This design was run with modified .lib files in place of the original ASAP7 PDK's. Gate delays, capacitances and power were changed (see the excerpt below), so these are not the results of the original ASAP7. The PDK's .lef, .gds and wire RC files are unchanged.

--- src/rtl/pcis_write_packet_pkg.sv ---
// ---------------------------------------------------------------------------
// | Module  : pcis_write_packet_pkg                                         |
// | Brief   : Shared AOS fabric types and AXI constants used by the PCIS    |
// |           write-side packet bridge (app field width, AOSPacket layout,  |
// |           AXI response codes, legal beat size).                         |
// | Rev     : 1.0  initial release                                          |
// ---------------------------------------------------------------------------
`default_nettype none

package pcis_write_packet_pkg;

  // Number of address bits used to pick the destination app
  localparam int AMI_APP_BITS = 2;

  // AXI write response codes
  localparam logic [1:0] AXI_RESP_OKAY   = 2'b00;
  localparam logic [1:0] AXI_RESP_SLVERR = 2'b10;

  // Only full 64-byte beats are supported
  localparam logic [2:0] PCIS_BEAT_SIZE  = 3'b110;

  // Outbound fabric beat; the bridge drives only valid and data
  typedef struct packed {
    logic         valid;
    logic [511:0] data;
    logic [63:0]  addr;
    logic [15:0]  tag;
    logic         last;
  } AOSPacket;

  // Destination app encoded just above the 8 KiB per-app window
  function automatic logic [AMI_APP_BITS-1:0] app_of(input logic [63:0] addr);
    return addr[13 +: AMI_APP_BITS];
  endfunction

endpackage

`default_nettype wire

--- src/rtl/pcis_write_packet.sv ---
// ---------------------------------------------------------------------------
// | Module  : pcis_write_packet                                             |
// | Brief   : Converts PCIS AXI4 write bursts into AOSPacket beats for the  |
// |           app router and returns one B response per burst. Data path is |
// |           combinational; control state is registered.                   |
// |           Optional checking enabled by defining PCIS_WRITE_CHECK_EN.    |
// | Rev     : 1.0  initial release                                          |
// ---------------------------------------------------------------------------
`default_nettype none

module pcis_write_packet
  import pcis_write_packet_pkg::*;
(
  input  logic                    clk,
  input  logic                    rst,
  input  logic [5:0]              sh_cl_dma_pcis_awid,
  input  logic [63:0]             sh_cl_dma_pcis_awaddr,
  input  logic [7:0]              sh_cl_dma_pcis_awlen,
  input  logic [2:0]              sh_cl_dma_pcis_awsize,
  input  logic                    sh_cl_dma_pcis_awvalid,
  output logic                    cl_sh_dma_pcis_awready,
  input  logic [511:0]            sh_cl_dma_pcis_wdata,
  input  logic [63:0]             sh_cl_dma_pcis_wstrb,
  input  logic                    sh_cl_dma_pcis_wlast,
  input  logic                    sh_cl_dma_pcis_wvalid,
  output logic                    cl_sh_dma_pcis_wready,
  output logic [5:0]              cl_sh_dma_pcis_bid,
  output logic [1:0]              cl_sh_dma_pcis_bresp,
  output logic                    cl_sh_dma_pcis_bvalid,
  input  logic                    sh_cl_dma_pcis_bready,
  output AOSPacket                packet_out,
  output logic [AMI_APP_BITS-1:0] packet_out_app,
  input  logic                    packet_out_ready
);

  typedef enum logic [1:0] {
    S_IDLE = 2'd0,
    S_RECV = 2'd1,
    S_RESP = 2'd2
  } state_t;

  state_t                  r_state;
  logic [5:0]              r_id;
  logic [7:0]              r_len;
  logic [AMI_APP_BITS-1:0] r_app;
  logic                    r_err;
  logic                    r_drop;   // burst address illegal: swallow beats

  logic w_aw_err;
  logic w_last_err;
  logic w_in_recv;
  logic w_wready;
  logic w_beat;

`ifdef PCIS_WRITE_CHECK_EN
  assign w_aw_err   = (sh_cl_dma_pcis_awaddr[12:0] != 13'd0) ||
                      (sh_cl_dma_pcis_awsize != PCIS_BEAT_SIZE);
  assign w_last_err = sh_cl_dma_pcis_wlast != (r_len == 8'd0);
`else
  assign w_aw_err   = 1'b0;
  assign w_last_err = 1'b0;
`endif

  // Strobes are ignored and, without checking, so are size/offset/wlast
  logic w_unused_ok;
  assign w_unused_ok = ^{sh_cl_dma_pcis_wstrb, sh_cl_dma_pcis_awaddr[63:13+AMI_APP_BITS],
                         sh_cl_dma_pcis_awaddr[12:0], sh_cl_dma_pcis_awsize,
                         sh_cl_dma_pcis_wlast};

  // Beats are accepted only in RECV; a dropped burst drains regardless of downstream
  assign w_in_recv = !rst && (r_state == S_RECV);
  assign w_wready  = w_in_recv && (r_drop || packet_out_ready);
  assign w_beat    = w_wready && sh_cl_dma_pcis_wvalid;

  assign cl_sh_dma_pcis_awready = !rst && (r_state == S_IDLE);
  assign cl_sh_dma_pcis_wready  = w_wready;
  assign cl_sh_dma_pcis_bvalid  = !rst && (r_state == S_RESP);
  assign cl_sh_dma_pcis_bid     = rst ? 6'd0 : r_id;
  assign cl_sh_dma_pcis_bresp   = (!rst && r_err) ? AXI_RESP_SLVERR : AXI_RESP_OKAY;
  assign packet_out_app         = rst ? '0 : r_app;

  // Pass-through of the current W beat onto the fabric
  always_comb begin
    packet_out       = '0;
    packet_out.valid = w_in_recv && !r_drop && sh_cl_dma_pcis_wvalid;
    packet_out.data  = w_in_recv ? sh_cl_dma_pcis_wdata : 512'd0;
  end

  // Burst control: latch AW, count beats down to zero, then hold B until accepted
  always_ff @(posedge clk) begin
    if (rst) begin
      r_state <= S_IDLE;
      r_id    <= 6'd0;
      r_len   <= 8'd0;
      r_app   <= '0;
      r_err   <= 1'b0;
      r_drop  <= 1'b0;
    end else begin
      case (r_state)
        S_IDLE: begin
          if (sh_cl_dma_pcis_awvalid) begin
            r_id    <= sh_cl_dma_pcis_awid;
            r_len   <= sh_cl_dma_pcis_awlen;
            r_app   <= app_of(sh_cl_dma_pcis_awaddr);
            r_err   <= w_aw_err;
            r_drop  <= w_aw_err;
            r_state <= S_RECV;
          end
        end
        S_RECV: begin
          if (w_beat) begin
            r_len <= r_len - 8'd1;
            if (w_last_err) begin
              r_err <= 1'b1;
            end
            if (r_len == 8'd0) begin
              r_state <= S_RESP;
            end
          end
        end
        S_RESP: begin
          if (sh_cl_dma_pcis_bready) begin
            r_state <= S_IDLE;
          end
        end
        default: r_state <= S_IDLE;
      endcase
    end
  end

endmodule

`default_nettype wire

--- config.mk ---
export PLATFORM = asap7
export DESIGN_NAME = pcis_write_packet
export DESIGN_NICKNAME = d
export VERILOG_FILES = /design/src/rtl/pcis_write_packet_pkg.sv /design/src/rtl/pcis_write_packet.sv
export SDC_FILE = /design/constraint.sdc
export NUM_CORES = 1
export LEC_CHECK = 0
export ABC_AREA = 1
export BC_NLDM_LIB_FILES = /design/modified/asap7sc7p5t_AO_RVT_FF_nldm_211120.lib /design/modified/asap7sc7p5t_INVBUF_RVT_FF_nldm_220122.lib /design/modified/asap7sc7p5t_OA_RVT_FF_nldm_211120.lib /design/modified/asap7sc7p5t_SIMPLE_RVT_FF_nldm_211120.lib /design/modified/asap7sc7p5t_SEQ_RVT_FF_nldm_220123.lib
export BUFFER_PORTS_ARGS = -buffer_cell BUFx2_ASAP7_75t_R
export CAP_MARGIN = 20
export CORE_AREA = 1 1 43 43.2
export CORNER = BC
export CTS_CLUSTER_SIZE = 30
export DETAILED_ROUTE_END_ITERATION = 12
export DIE_AREA = 0 0 44 44.2
export PLACE_DENSITY = 0.3
export SKIP_CTS_REPAIR_TIMING = 1
export SLEW_MARGIN = 20
export SYNTH_ARGS = -nofsm -noshare
export SYNTH_HDL_FRONTEND = slang
export SYNTH_SLANG_ARGS = --single-unit
--- constraint.sdc ---
# times in ps, capacitances in fF
create_clock -name clk -period 190 [get_ports clk]
set_input_delay 47.5 -clock clk [delete_from_list [all_inputs] [get_ports clk]]
set_output_delay 47.5 -clock clk [all_outputs]
set_load 1 [all_outputs]
--- asap7_excerpts/config.mk ---
# Some lines of asap7/config.mk
# A value set with ?= is a default, which the design's own settings replace.
export DONT_USE_CELLS          = *x1p*_ASAP7* *xp*_ASAP7*
export DONT_USE_CELLS          += SDF* ICG*
export MIN_ROUTING_LAYER       ?= M2
export MIN_CLK_ROUTING_LAYER   ?= M4
export MAX_ROUTING_LAYER       ?= M7
--- asap7_excerpts/tech.lef ---
# Some lines of asap7/lef/asap7_tech_1x_201209.lef
LAYER M1
  TYPE ROUTING ;
  DIRECTION VERTICAL ;
  PITCH 0.036 ;
  WIDTH 0.018 ;
END M1
LAYER M2
  TYPE ROUTING ;
  DIRECTION HORIZONTAL ;
  WIDTH 0.018 ;
  PITCH 0.045 0.036 ;
END M2
LAYER M3
  TYPE ROUTING ;
  DIRECTION VERTICAL ;
  PITCH 0.036 ;
  WIDTH 0.018 ;
END M3
LAYER M4
  TYPE ROUTING ;
  DIRECTION HORIZONTAL ;
  PITCH 0.048 ;
  WIDTH 0.024 ;
END M4
LAYER M5
  TYPE ROUTING ;
  DIRECTION VERTICAL ;
  PITCH 0.048 ;
  WIDTH 0.024 ;
END M5
LAYER M6
  TYPE ROUTING ;
  DIRECTION HORIZONTAL ;
  PITCH 0.064 ;
  WIDTH 0.032 ;
END M6
LAYER M7
  TYPE ROUTING ;
  DIRECTION VERTICAL ;
  PITCH 0.064 ;
  WIDTH 0.032 ;
  TYPE ROUTING ;
  DIRECTION VERTICAL ;
END M7
# Some lines of asap7/lef/asap7sc7p5t_28_R_1x_220121a.lef
SITE asap7sc7p5t
  CLASS CORE ;
  SIZE 0.054 BY 0.270 ;
END asap7sc7p5t
--- asap7_excerpts/setRC.tcl ---
# Some lines of asap7/setRC.tcl
# Resistance in kohm and capacitance in fF, per um of wire. Final timing uses extracted values instead.
set_layer_rc -layer M2 -resistance 4.62311E-02 -capacitance 1.84542E-01
set_layer_rc -layer M3 -resistance 3.63251E-02 -capacitance 1.53955E-01
set_layer_rc -layer M4 -resistance 2.03083E-02 -capacitance 1.89434E-01
set_layer_rc -layer M5 -resistance 1.93005E-02 -capacitance 1.71593E-01
set_layer_rc -layer M6 -resistance 1.18619E-02 -capacitance 1.76146E-01
set_layer_rc -layer M7 -resistance 1.25311E-02 -capacitance 1.47030E-01
set_wire_rc -signal -resistance 3.23151E-02 -capacitance 1.73323E-01
set_wire_rc -clock -resistance 5.13971E-02 -capacitance 1.44549E-01
--- asap7_excerpts/modified/cells.lib ---
/* Modified .lib (not the original ASAP7 values) */
/* Excerpt of the modified library that the flow read. It holds, for a selection of cell families,
   the type with the most instances after synthesis (run 1). It also covers part of the worst setup
   path after layout (run 1). Delay tables are given for some arcs of that path, cut to the rows and
   columns near its slews and loads. Further tables are examples, with their first few index points
   only. Units and nominal conditions, the same in each file, are given once. Everything else is
   left out. */
/* /design/modified/asap7sc7p5t_AO_RVT_FF_nldm_211120.lib (modified) */
library (asap7sc7p5t_AO_RVT_FF_nldm_211120) {
  delay_model : table_lookup;
  capacitive_load_unit (1,ff);
  leakage_power_unit : "1pW";
  time_unit : "1ps";
  voltage_unit : "1V";
  nom_voltage : 0.77;
  lu_table_template (delay_template_7x7_x1) {
    variable_1 : input_net_transition;
    variable_2 : total_output_net_capacitance;
  }
  cell (AOI21x1_ASAP7_75t_R) {
    area : 0.11664;
    leakage_power () {
      value : 106.646;
    }
    pin (Y) {
      direction : output;
      function : "(!A1 * !B) + (!A2 * !B)";
      timing () {
        related_pin : "A1";
        timing_sense : negative_unate;
        timing_type : combinational;
        cell_rise (delay_template_7x7_x1) {
          index_1 ("5, 10, 20");
          index_2 ("0.36, 0.72, 1.44");
          values ( \
            "5.07292, 5.95371, 7.63194", \
            "5.8721, 6.85127, 8.55856", \
            "6.9655, 8.09298, 10.1059" \
          );
        }
      }
    }
    pin (A1) {
      direction : input;
      capacitance : 0.917445;
    }
    pin (A2) {
      direction : input;
      capacitance : 0.80643;
    }
    pin (B) {
      direction : input;
      capacitance : 0.918799;
    }
  }
}
/* /design/modified/asap7sc7p5t_INVBUF_RVT_FF_nldm_220122.lib (modified) */
library (asap7sc7p5t_INVBUF_RVT_FF_nldm_211120) {
  lu_table_template (delay_template_7x7_x1) {
    variable_1 : input_net_transition;
    variable_2 : total_output_net_capacitance;
  }
  power_lut_template (power_template_7x7_x1) {
    variable_1 : input_transition_time;
    variable_2 : total_output_net_capacitance;
  }
  cell (BUFx2_ASAP7_75t_R) {
    area : 0.0729;
    leakage_power () {
      value : 78.2807;
    }
    pin (Y) {
      direction : output;
      function : "A";
      internal_power () {
        related_pin : "A";
        rise_power (power_template_7x7_x1) {
          index_1 ("5, 10");
          index_2 ("1.44, 2.88");
          values ( \
            "0.313177, 0.327469", \
            "0.303803, 0.316247" \
          );
        }
      }
    }
    pin (A) {
      direction : input;
      capacitance : 0.4097;
    }
  }
  cell (BUFx6f_ASAP7_75t_R) {
    area : 0.1458;
    pin (Y) {
      direction : output;
      function : "A";
      timing () {
        related_pin : "A";
        timing_sense : positive_unate;
        timing_type : combinational;
        cell_fall (delay_template_7x7_x1) {
          index_1 ("5, 10, 20, 40");
          index_2 ("5.76, 11.52, 23.04");
          values ( \
            "11.432, 13.789, 17.9702", \
            "12.8863, 15.2607, 19.4335", \
            "15.5528, 17.8837, 22.0542", \
            "19.4274, 21.8664, 26.1268" \
          );
        }
      }
    }
    pin (A) {
      direction : input;
      capacitance : 0.946544;
    }
  }
  cell (INVx1_ASAP7_75t_R) {
    area : 0.04374;
    leakage_power () {
      value : 38.4871;
    }
    pin (Y) {
      direction : output;
      function : "!A";
    }
    pin (A) {
      direction : input;
      capacitance : 0.55381;
    }
  }
  cell (INVx2_ASAP7_75t_R) {
    area : 0.05832;
    pin (Y) {
      direction : output;
      function : "!A";
      timing () {
        related_pin : "A";
        timing_sense : negative_unate;
        timing_type : combinational;
        cell_fall (delay_template_7x7_x1) {
          index_1 ("10, 20");
          index_2 ("1.44, 2.88, 5.76");
          values ( \
            "5.98012, 8.23928, 11.9376", \
            "7.51979, 10.5348, 15.1416" \
          );
        }
      }
    }
    pin (A) {
      direction : input;
      capacitance : 1.06956;
    }
  }
  cell (INVx6_ASAP7_75t_R) {
    area : 0.11664;
    pin (Y) {
      direction : output;
      function : "!A";
      timing () {
        related_pin : "A";
        timing_sense : negative_unate;
        timing_type : combinational;
        cell_fall (delay_template_7x7_x1) {
          index_1 ("20, 40");
          index_2 ("11.52, 23.04");
          values ( \
            "12.5041, 18.1098", \
            "15.9986, 23.3844" \
          );
        }
      }
    }
    pin (A) {
      direction : input;
      capacitance : 3.13189;
    }
  }
}
/* /design/modified/asap7sc7p5t_OA_RVT_FF_nldm_211120.lib (modified) */
library (asap7sc7p5t_OA_RVT_FF_nldm_211120) {
  lu_table_template (delay_template_7x7_x1) {
    variable_1 : input_net_transition;
    variable_2 : total_output_net_capacitance;
  }
  cell (OA211x2_ASAP7_75t_R) {
    area : 0.11664;
    leakage_power () {
      value : 145.028;
    }
    pin (Y) {
      direction : output;
      function : "(A1 * B * C) + (A2 * B * C)";
      timing () {
        related_pin : "A1";
        timing_sense : positive_unate;
        timing_type : combinational;
        cell_rise (delay_template_7x7_x1) {
          index_1 ("5, 10");
          index_2 ("1.44, 2.88");
          values ( \
            "21.6821, 24.9127", \
            "23.2721, 26.3956" \
          );
        }
      }
    }
    pin (A1) {
      direction : input;
      capacitance : 0.405875;
    }
    pin (A2) {
      direction : input;
      capacitance : 0.427814;
    }
    pin (B) {
      direction : input;
      capacitance : 0.327763;
    }
    pin (C) {
      direction : input;
      capacitance : 0.335446;
    }
  }
}
/* /design/modified/asap7sc7p5t_SIMPLE_RVT_FF_nldm_211120.lib (modified) */
library (asap7sc7p5t_SIMPLE_RVT_FF_nldm_250407) {
  lu_table_template (delay_template_7x7) {
    variable_1 : input_net_transition;
    variable_2 : total_output_net_capacitance;
  }
  power_lut_template (power_template_7x7) {
    variable_1 : input_transition_time;
    variable_2 : total_output_net_capacitance;
  }
  cell (AND2x2_ASAP7_75t_R) {
    area : 0.08748;
    cell_leakage_power : 74.9394;
    leakage_power () {
      value : 74.9394;
    }
    pin (Y) {
      direction : output;
      function : "(A * B)";
      timing () {
        related_pin : "A";
        timing_sense : positive_unate;
        timing_type : combinational;
        cell_fall (delay_template_7x7) {
          index_1 ("10, 20, 40");
          index_2 ("1.44, 2.88");
          values ( \
            "17.4792, 19.8709", \
            "21.0046, 23.3975", \
            "26.5865, 29.0849" \
          );
        }
      }
      internal_power () {
        related_pin : "B";
        rise_power (power_template_7x7) {
          index_1 ("5, 10");
          index_2 ("1.44, 2.88");
          values ( \
            "0.739167, 0.76385", \
            "0.72799, 0.749565" \
          );
        }
      }
    }
    pin (A) {
      direction : input;
      capacitance : 0.565527;
    }
    pin (B) {
      direction : input;
      capacitance : 0.577011;
    }
  }
  cell (NAND2x1_ASAP7_75t_R) {
    area : 0.08748;
    cell_leakage_power : 88.3576;
    leakage_power () {
      value : 88.3576;
    }
    pin (Y) {
      direction : output;
      function : "(!A) + (!B)";
    }
    pin (A) {
      direction : input;
      capacitance : 0.733706;
    }
    pin (B) {
      direction : input;
      capacitance : 0.734774;
    }
  }
  cell (NAND3x1_ASAP7_75t_R) {
    area : 0.16038;
    pin (Y) {
      direction : output;
      function : "(!A) + (!B) + (!C)";
      timing () {
        related_pin : "B";
        timing_sense : negative_unate;
        timing_type : combinational;
        cell_rise (delay_template_7x7) {
          index_1 ("5, 10");
          index_2 ("1.44, 2.88, 5.76");
          values ( \
            "7.93107, 10.6871, 16.0875", \
            "9.02692, 11.8122, 17.2507" \
          );
        }
      }
    }
    pin (A) {
      direction : input;
      capacitance : 0.966062;
    }
    pin (B) {
      direction : input;
      capacitance : 0.939733;
    }
    pin (C) {
      direction : input;
      capacitance : 0.906719;
    }
  }
  cell (NOR2x1_ASAP7_75t_R) {
    area : 0.08748;
    cell_leakage_power : 58.7173;
    leakage_power () {
      value : 58.7173;
    }
    pin (Y) {
      direction : output;
      function : "(!A * !B)";
      timing () {
        related_pin : "A";
        timing_sense : negative_unate;
        timing_type : combinational;
        cell_rise (delay_template_7x7) {
          index_1 ("5, 10");
          index_2 ("0.72, 1.44");
          values ( \
            "8.71783, 11.145", \
            "10.2837, 12.7884" \
          );
        }
      }
    }
    pin (A) {
      direction : input;
      capacitance : 0.81708;
    }
    pin (B) {
      direction : input;
      capacitance : 0.828143;
    }
  }
  cell (OR4x1_ASAP7_75t_R) {
    area : 0.10206;
    cell_leakage_power : 92.1916;
    leakage_power () {
      value : 92.1916;
    }
    pin (Y) {
      direction : output;
      function : "(A) + (B) + (C) + (D)";
      timing () {
        related_pin : "A";
        timing_sense : positive_unate;
        timing_type : combinational;
        cell_rise (delay_template_7x7) {
          index_1 ("5, 10");
          index_2 ("0.72, 1.44");
          values ( \
            "9.66634, 11.6622", \
            "11.0475, 13.0457" \
          );
        }
      }
    }
    pin (A) {
      direction : input;
      capacitance : 0.617514;
    }
    pin (B) {
      direction : input;
      capacitance : 0.576826;
    }
    pin (C) {
      direction : input;
      capacitance : 0.575594;
    }
    pin (D) {
      direction : input;
      capacitance : 0.592616;
    }
  }
  cell (TIELOx1_ASAP7_75t_R) {
    area : 0.04374;
    cell_leakage_power : 1.93304;
    leakage_power () {
      value : 1.93304;
    }
    pin (L) {
      direction : output;
      function : "0";
    }
  }
  cell (XOR2x2_ASAP7_75t_R) {
    area : 0.16038;
    cell_leakage_power : 143.525;
    leakage_power () {
      value : 143.525;
    }
    pin (Y) {
      direction : output;
      function : "(A * !B) + (!A * B)";
      timing () {
        related_pin : "A";
        timing_sense : non_unate;
        timing_type : combinational;
        cell_rise (delay_template_7x7) {
          index_1 ("5, 10");
          index_2 ("1.44, 2.88, 5.76");
          values ( \
            "15.4908, 17.2245, 20.1757", \
            "16.4748, 18.2112, 21.1619" \
          );
        }
      }
    }
    pin (A) {
      direction : input;
      capacitance : 0.746869;
    }
    pin (B) {
      direction : input;
      capacitance : 0.811305;
    }
  }
}
/* /design/modified/asap7sc7p5t_SEQ_RVT_FF_nldm_220123.lib (modified) */
library (asap7sc7p5t_SEQ_RVT_FF_nldm_220123) {
  lu_table_template (delay_template_7x7) {
    variable_1 : input_net_transition;
    variable_2 : total_output_net_capacitance;
  }
  power_lut_template (passive_power_template_7x1) {
    variable_1 : input_transition_time;
  }
  cell (DFFHQNx1_ASAP7_75t_R) {
    area : 0.2916;
    leakage_power () {
      value : 146.177;
    }
    pin (QN) {
      direction : output;
      function : "IQN";
      timing () {
        related_pin : "CLK";
        timing_sense : non_unate;
        timing_type : rising_edge;
        cell_rise (delay_template_7x7) {
          index_1 ("5, 10, 20");
          index_2 ("1.44, 2.88, 5.76");
          values ( \
            "32.265, 37.0036, 44.9351", \
            "33.5988, 38.3428, 46.2921", \
            "35.8657, 40.6035, 48.5363" \
          );
        }
      }
    }
    pin (CLK) {
      direction : input;
      capacitance : 0.54289;
      internal_power () {
        when : "(!D * !QN)";
        fall_power (passive_power_template_7x1) {
          index_1 ("5, 10, 20");
          values ( \
            "0.70804, 0.702325, 0.697238" \
          );
        }
      }
    }
    pin (D) {
      direction : input;
      capacitance : 0.646204;
    }
    ff (IQN,IQNN) {
      clocked_on : "CLK";
      next_state : "!D";
    }
  }
}
(results with the modified .lib)
# The excerpt's cells in the synthesized netlist (run 1)
[synth_cell_usage]
columns = ["lib_cell", "n", "area_um2"]
rows = [
  ["AND2x2", 375, 32.805],
  ["BUFx2", 91, 6.634],
  ["NAND2x1", 37, 3.237],
  ["BUFx6f", 34, 4.957],
  ["DFFHQNx1", 18, 5.249],
  ["INVx1", 17, 0.744],
  ["AOI21x1", 14, 1.633],
  ["NOR2x1", 13, 1.137],
  ["NAND3x1", 8, 1.283],
  ["OA211x2", 8, 0.933],
  ["INVx2", 4, 0.233],
  ["XOR2x2", 1, 0.160],
  ["OR4x1", 1, 0.102],
  ["TIELOx1", 1, 0.044],
  ["types not in the excerpt (10)", 178, 27.265],
  ["all cells", 800, 86.416],
]

# Slew, load and delay along the final worst setup path (run 1)
# Extracted parasitics: loads include the wires, and delays are computed at the effective capacitance, not at the whole load.
[layout_path_start]
path_kind = "reg2out"
launch_clk_at_ps = 28.9
[layout_path_arcs]
columns = ["lib_cell", "pins", "edges", "input_wire_delay_ps", "in_slew_ps", "load_cap_fF", "arc_delay_ps"]
rows = [
  ["DFFHQNx1", "CLK->QN", "rise->rise", 0.0, 10.0, 1.72, 34.5],
  ["INVx2", "A->Y", "rise->fall", 0.1, 16.6, 1.53, 7.1],
  ["NAND3x1", "B->Y", "fall->rise", 0.1, 8.4, 3.15, 11.9],
  ["INVx6", "A->Y", "rise->fall", 0.1, 20.3, 12.05, 10.6],
  ["BUFx12f", "A->Y", "fall->fall", 5.5, 24.3, 18.71, 16.5],
  ["BUFx6f", "A->Y", "fall->fall", 3.1, 15.9, 18.75, 16.6],
  ["AND2x2", "A->Y", "fall->fall", 6.6, 27.3, 0.69, 21.8],
  ["BUFx2", "A->Y", "fall->fall", 0.1, 6.3, 2.50, 13.1],
]
[layout_capture]
t_arrival_ps = 177.0
required_ps = 142.5
setup_slack_ps = -34.5

(results with the modified .lib)
==> results of run 1 <==
==> per-layer routing <==
metal / vias up / routed length, um / share of wire [%]
M3: 1419 / 3691 / 27
M5: 10 / 2888 / 21
M6: 10 / 0 / 0
M7: - / 0 / 0
M1: 4287 / - / -
M4: 682 / 2641 / 20
M2: 5789 / 4264 / 32
==> stage by stage <==
stage | power (W) | setup WS, ps
after floorplan | 0.0007981 | 14.04
after global placement | 0.001375 | -32.00
after detailed placement | 0.001372 | -33.10
after CTS | 0.001531 | -44.99
after global routing | 0.001606 | -43.66
final | 0.001527 | -34.49
==> cells in the mapped netlist <==
| library cell | number |
|---|---|
| BUFx12f | 19 |
| NAND2x1 | 37 |
| INVx2 | 4 |
| OR4x1 | 1 |
| NAND3x1 | 8 |
| AOI22x1 | 1 |
| OAI22x1 | 1 |
| AO21x1 | 4 |
| NOR2x1 | 13 |
| OR3x1 | 1 |
| AND2x4 | 140 |
| OA211x2 | 8 |
| DFFHQNx1 | 18 |
| BUFx2 | 91 |
| OR2x2 | 1 |
| TIELOx1 | 1 |
| NAND2x2 | 1 |
| BUFx3 | 9 |
| AND2x2 | 375 |
| INVx1 | 17 |
| AOI21x1 | 14 |
| BUFx6f | 34 |
| XOR2x2 | 1 |
| OAI21x1 | 1 |
==> cells by family after synthesis <==
kind of cell | after synthesis | synth area share [%]
compound gates | 29 | 3.847
xor+xnor | 1 | 0.1856
flops | 18 | 6.074
buf+inv | 174 | 21.22
simple gates | 577 | 68.62
other cells | 1 | 0.05062
==> registers in the layout (all words and copies together), names as in the netlist <==
register  count
r_app         2
r_id          6
r_len         8
r_state       2
==> final cells by class <==
cell class	instances	area (sq um)	area share, %
clock buffer	3	0.5249	0.3082
sequential	18	5.249	3.082
tap	391	11.40	6.695
tie	83	3.630	2.132
clock inverter	1	0.05832	0.03425
multi-input combinational	607	63.19	37.11
timing repair buffer	1115	85.19	50.03
inverter	21	1.050	0.6164
==> worst min path at each step <==
stage                       to  slack (ps)  cells past startpoint             startpoint
CTS                 r_state[1]          31                      3  sh_cl_dma_pcis_bready
detailed placement    r_len[1]          41                      3               r_len[1]
global placement      r_len[1]          41                      3               r_len[1]
global route        r_state[1]          33                      3  sh_cl_dma_pcis_bready
finish              r_state[1]          33                      3  sh_cl_dma_pcis_bready
floorplan             r_len[1]          39                      3               r_len[1]
==> report_power, final <==
part           leakage, nW  internal [W]  switching (W)  total, W
logic                  110      0.000789       0.000419   0.00121
registers             2.82      0.000156     0.00000911  0.000166
clock network        0.449      0.000102      0.0000523  0.000154
total                  113       0.00105       0.000480   0.00153
==> worst reg2reg max path: cells and delay by family (launching register included) <==
family / cells / stage delay [ps]
flip-flops: 1 / 34
AND/OR/NAND/NOR: 4 / 66
AO/OA/AOI/OAI: 1 / 7
buffers and inverters: 4 / 60
==> metrics.txt, run 1 <==
status=complete, but fails checks; Total GRT Usage=7.916%; Yosys Warn Count=1; worst setup margin=-34.49 ps; Tcrit/Tclk final=118.2%; grt M4 use=8.287%; area of the core=1767 sq um; placed cell areas=167.0 sq um; # H-tree levels=1; Distinct cells, synth=24; # fillers=7283; first-pass GRT wire length=15.78 mm; detailed-router iteration count before antenna repair=4; most frequent cells in the layout=BUFx2, AND2x2, AND2x4, TIELOx1, NAND2x1; grt ovf=0; fraction of layout cells with a size suffix above 1=89.29%; critical path's top delay family=buffers and inverters; Levels on crit path=7; ANT cells=0; Initial Util=4.890%; initial DRC count=77; Peak VDD IR=6.079 mV; final setup fails=510; CTS Buffer Depth=2; slowest stage cell, crit path=DFFHQNx1; Worst Path Arrival=177 ps; unrepaired setup endpoints after global routing=yes; area leader, netlist=AND2x2; f_max=4455 MHz; drt wl/cell=6.023 um; Clock Tree Root=BUFx8; crit end category=output port; setup_tns=-13905 ps; crit path from=r_state[0]; vias in the first global route=11.96k; pwr/cell area=8970 nW/um^2; placer congestion estimate=0.6002; worst skew pair latency=30 ps; routed vias=12.20k; relative slew slack=79.85%; most common cell after layout, fill and taps aside=BUFx2; Critical Path RT=143 ps; nets=2513; Final ANT Viol Nets=0; Worst Tran Pin Value=64.49 ps; CP Launch Type=flip-flop; Placement Rows=156; Remaining DRCs=0; hpwl dp=13.05 mm; IO Port Bufs=1057; crit path to=packet_out[362]; Finished Cell Area=170.3 sq um; Mapped Cells=800; failing checks=setup timing; CP Buf/Inv Count=5; clk sinks=18; global route hottest layer=M2; # placed instances=2230; final wirelength=13.49 mm; Worst R2R Path Depth=9; reg2reg end=r_len[1]; Fin. Hold Viols=0; Die Area=1945 sq um; leakage power=113.4 nW; R2R Setup Slk=14 ps; TritonCTS Buffers=3; sequential area share after synthesis=6.074%; hold crit path type=in -> reg; Avg Cell Area, Syn=0.1080 sq um; Synth area leaders=AND2x2, AND2x4, BUFx2; post-route insts no fill=2239; clock skew=1.266 ps; largest net degree at the start of global routing=53; CTS tree=built; Vias/cell=5.448; GRT M3 Usage=9.495%; Largest stage delay, worst path=34 ps; # IOs=1271; Clock transition at path regs=10 ps; post-synth top area share=37.96%; grt M2 use=13.59%; fin crit period=224.5 ps; Yosys reg bits=18; die width=44 um; Die H=44.20 um; count of final max-slew check failures=0; worst hold slack=33.16 ps; critical path type=reg -> out; Syn-to-layout area delta=97.06%; FF-to-FF Start=r_state[0]; Max Cap Viol=0; crit path cell chain=INVx2 > NAND3x1 > INVx6 > BUFx12f > BUFx6f > AND2x2 > BUFx2; Max FO, Critical Path=24; Post-Route Utilization=9.636%; Mapped Area=86.42 sq um
Power figures use the tool's default switching activity.
==> inputs of run 2 (changes only) <==
- clock period: 190 -> 247 ps (I/O delays scaled with it)
(results with the modified .lib)
==> run 2 against run 1 <==
The flow now finishes without violations. Utilization rose by 0.42 points. First-iteration DRC count up 9.1%. Sequential share of layout area down 0.12 points. Critical path type is now in -> out. Critical endpoint is now packet_out[423].
==> metrics.txt, run 2 (synthesis gave the netlist of run 1 again) <==
count of final max-slew check failures=0; first-pass GRT wire length=15.75 mm; Peak VDD IR=3.951 mV; CP Buf/Inv Count=8; clk sinks=18; most frequent cells in the layout=BUFx2, AND2x2, AND2x4, TIELOx1, BUFx3; worst skew pair latency=29 ps; Initial Util=4.890%; f_max=4122 MHz; Die Area=1945 sq um; fin crit period=242.6 ps; largest net degree at the start of global routing=26; Syn-to-layout area delta=105.6%; final wirelength=13.57 mm; critical path type=in -> out; setup_tns=0 ps; area of the core=1767 sq um; routed vias=12.32k; Post-Route Utilization=10.05%; Final ANT Viol Nets=0; initial DRC count=84; Worst Tran Pin Value=80.12 ps; Remaining DRCs=0; CTS tree=built; vias in the first global route=11.88k; # fillers=7199; leakage power=122.7 nW; Max Cap Viol=0; Clock Tree Root=BUFx8; Fin. Hold Viols=0; fraction of layout cells with a size suffix above 1=89.47%; Top cell by count, worst path=BUFx12f; hold crit path type=reg -> reg; Worst Path Arrival=181 ps; pwr/cell area=6941 nW/um^2; drt wl/cell=6.023 um; status=complete, no violations; most common cell after layout, fill and taps aside=BUFx2; nets=2528; slowest stage cell, crit path=AND2x2; IO Port Bufs=1057; grt ovf=0; Critical Path RT=185 ps; Total GRT Usage=7.918%; unrepaired setup endpoints after global routing=yes; crit end category=output port; detailed-router iteration count before antenna repair=4; Max FO, Critical Path=7; max reg flops=8; Vias/cell=5.470; Die H=44.20 um; Largest Register=r_len; CP Launch Type=input pin; # H-tree levels=1; Largest stage delay, worst path=15 ps; hpwl dp=13.04 mm; placer congestion estimate=0.5970; crit path cell chain=BUFx4f > INVx3 > NAND3x2 > INVx6 > BUFx12f > BUFx12f > BUFx3 > BUFx12f > AND2x2 > BUFx2; Clock transition at path regs=10 ps; # IOs=1271; TritonCTS Buffers=3; ANT cells=0; Tcrit/Tclk final=98.21%; die width=44 um; Placement Rows=156; critical path's top delay family=buffers and inverters; CTS Buffer Depth=2; final setup fails=0; biggest regs=r_len x8, r_id x6; clock skew=1.232 ps; relative slew slack=74.96%
## run 2: cell types whose count changed in the layout (fill, tap and decap cells not counted)
cell / previous run / this run
INVx3: 0 / 1
BUFx4f: 5 / 15
DFFHQNx1: 18 / 17
AND2x2: 368 / 348
NAND3x1: 8 / 7
BUFx3: 21 / 53
AND2x4: 147 / 167
NAND3x2: 0 / 1
BUFx12f: 9 / 25
BUFx6f: 23 / 37
BUFx4: 0 / 1
INVx2: 5 / 3
BUFx2: 1057 / 999
DFFHQNx2: 0 / 1
## run 2: path summary, 6_finish.rpt
kind | from | to | slack [ps] | cells past startpoint
max | rst | packet_out[423] | 4 | 10
max reg2reg | r_state[0] | r_len[1] | 60 | 11
min | r_len[1] | r_len[1] | 41 | 3
min reg2reg | r_len[1] | r_len[1] | 41 | 3
## run 2: layer usage
| layer | routed length, um | up-vias | share of wire, % | global-route usage [%] |
|---|---|---|---|---|
| M3 | 3837 | 1433 | 28 | 9.806 |
| M7 | 6 | - | 0.044 | 0 |
| M2 | 4471 | 5856 | 33 | 14.11 |
| M4 | 2467 | 692 | 18 | 7.708 |
| M1 | - | 4315 | - | - |
| M6 | 0 | 14 | 0 | 0 |
| M5 | 2787 | 14 | 21 | 9.311 |
## run 2: power breakdown
| part | switching [W] | leakage (nW) | internal [W] | total, W |
|---|---|---|---|---|
| sequential | 0.00000704 | 2.87 | 0.000120 | 0.000128 |
| combinational | 0.000334 | 119 | 0.000658 | 0.000992 |
| clock | 0.0000371 | 0.411 | 0.0000768 | 0.000114 |
| total | 0.000378 | 123 | 0.000855 | 0.00123 |
## run 2: worst register-to-register path, stage delays in order, from the launching register on
cell,delay [ps]
DFFHQNx1,35
INVx2,11
NAND3x2,9
INVx6,8
BUFx3,13
BUFx6f,14
BUFx3,22
NAND3x1,18
NAND2x2,12
INVx2,21
NAND2x1,8
AOI21x1,7
## run 2: metrics by stage
step	area (sq um)	cells	worst slack, ps	hold slack [ps]	power (W)
finish	177.6	2253	4.409	40.95	0.001233
global route	177.6	2253	-5.942	43.02	0.001294
CTS	166.8	2223	-9.847	41.05	0.001168
floorplan	90.00	882	42.54	39.18	0.0006139
global placement	166.3	2220	-4.628	41.07	0.001053
detailed placement	166.3	2220	-3.939	40.83	0.001051
## run 2: layout make-up
class	count	area, sq um	share of cell area (%)
Clock buffer	3	0.5249	0.2955
Inverter	21	1.064	0.5991
Tie cell	83	3.630	2.044
Sequential cell	18	5.263	2.963
Multi-Input combinational cell	607	64.49	36.30
Tap cell	391	11.40	6.418
Timing Repair Buffer	1130	91.27	51.38
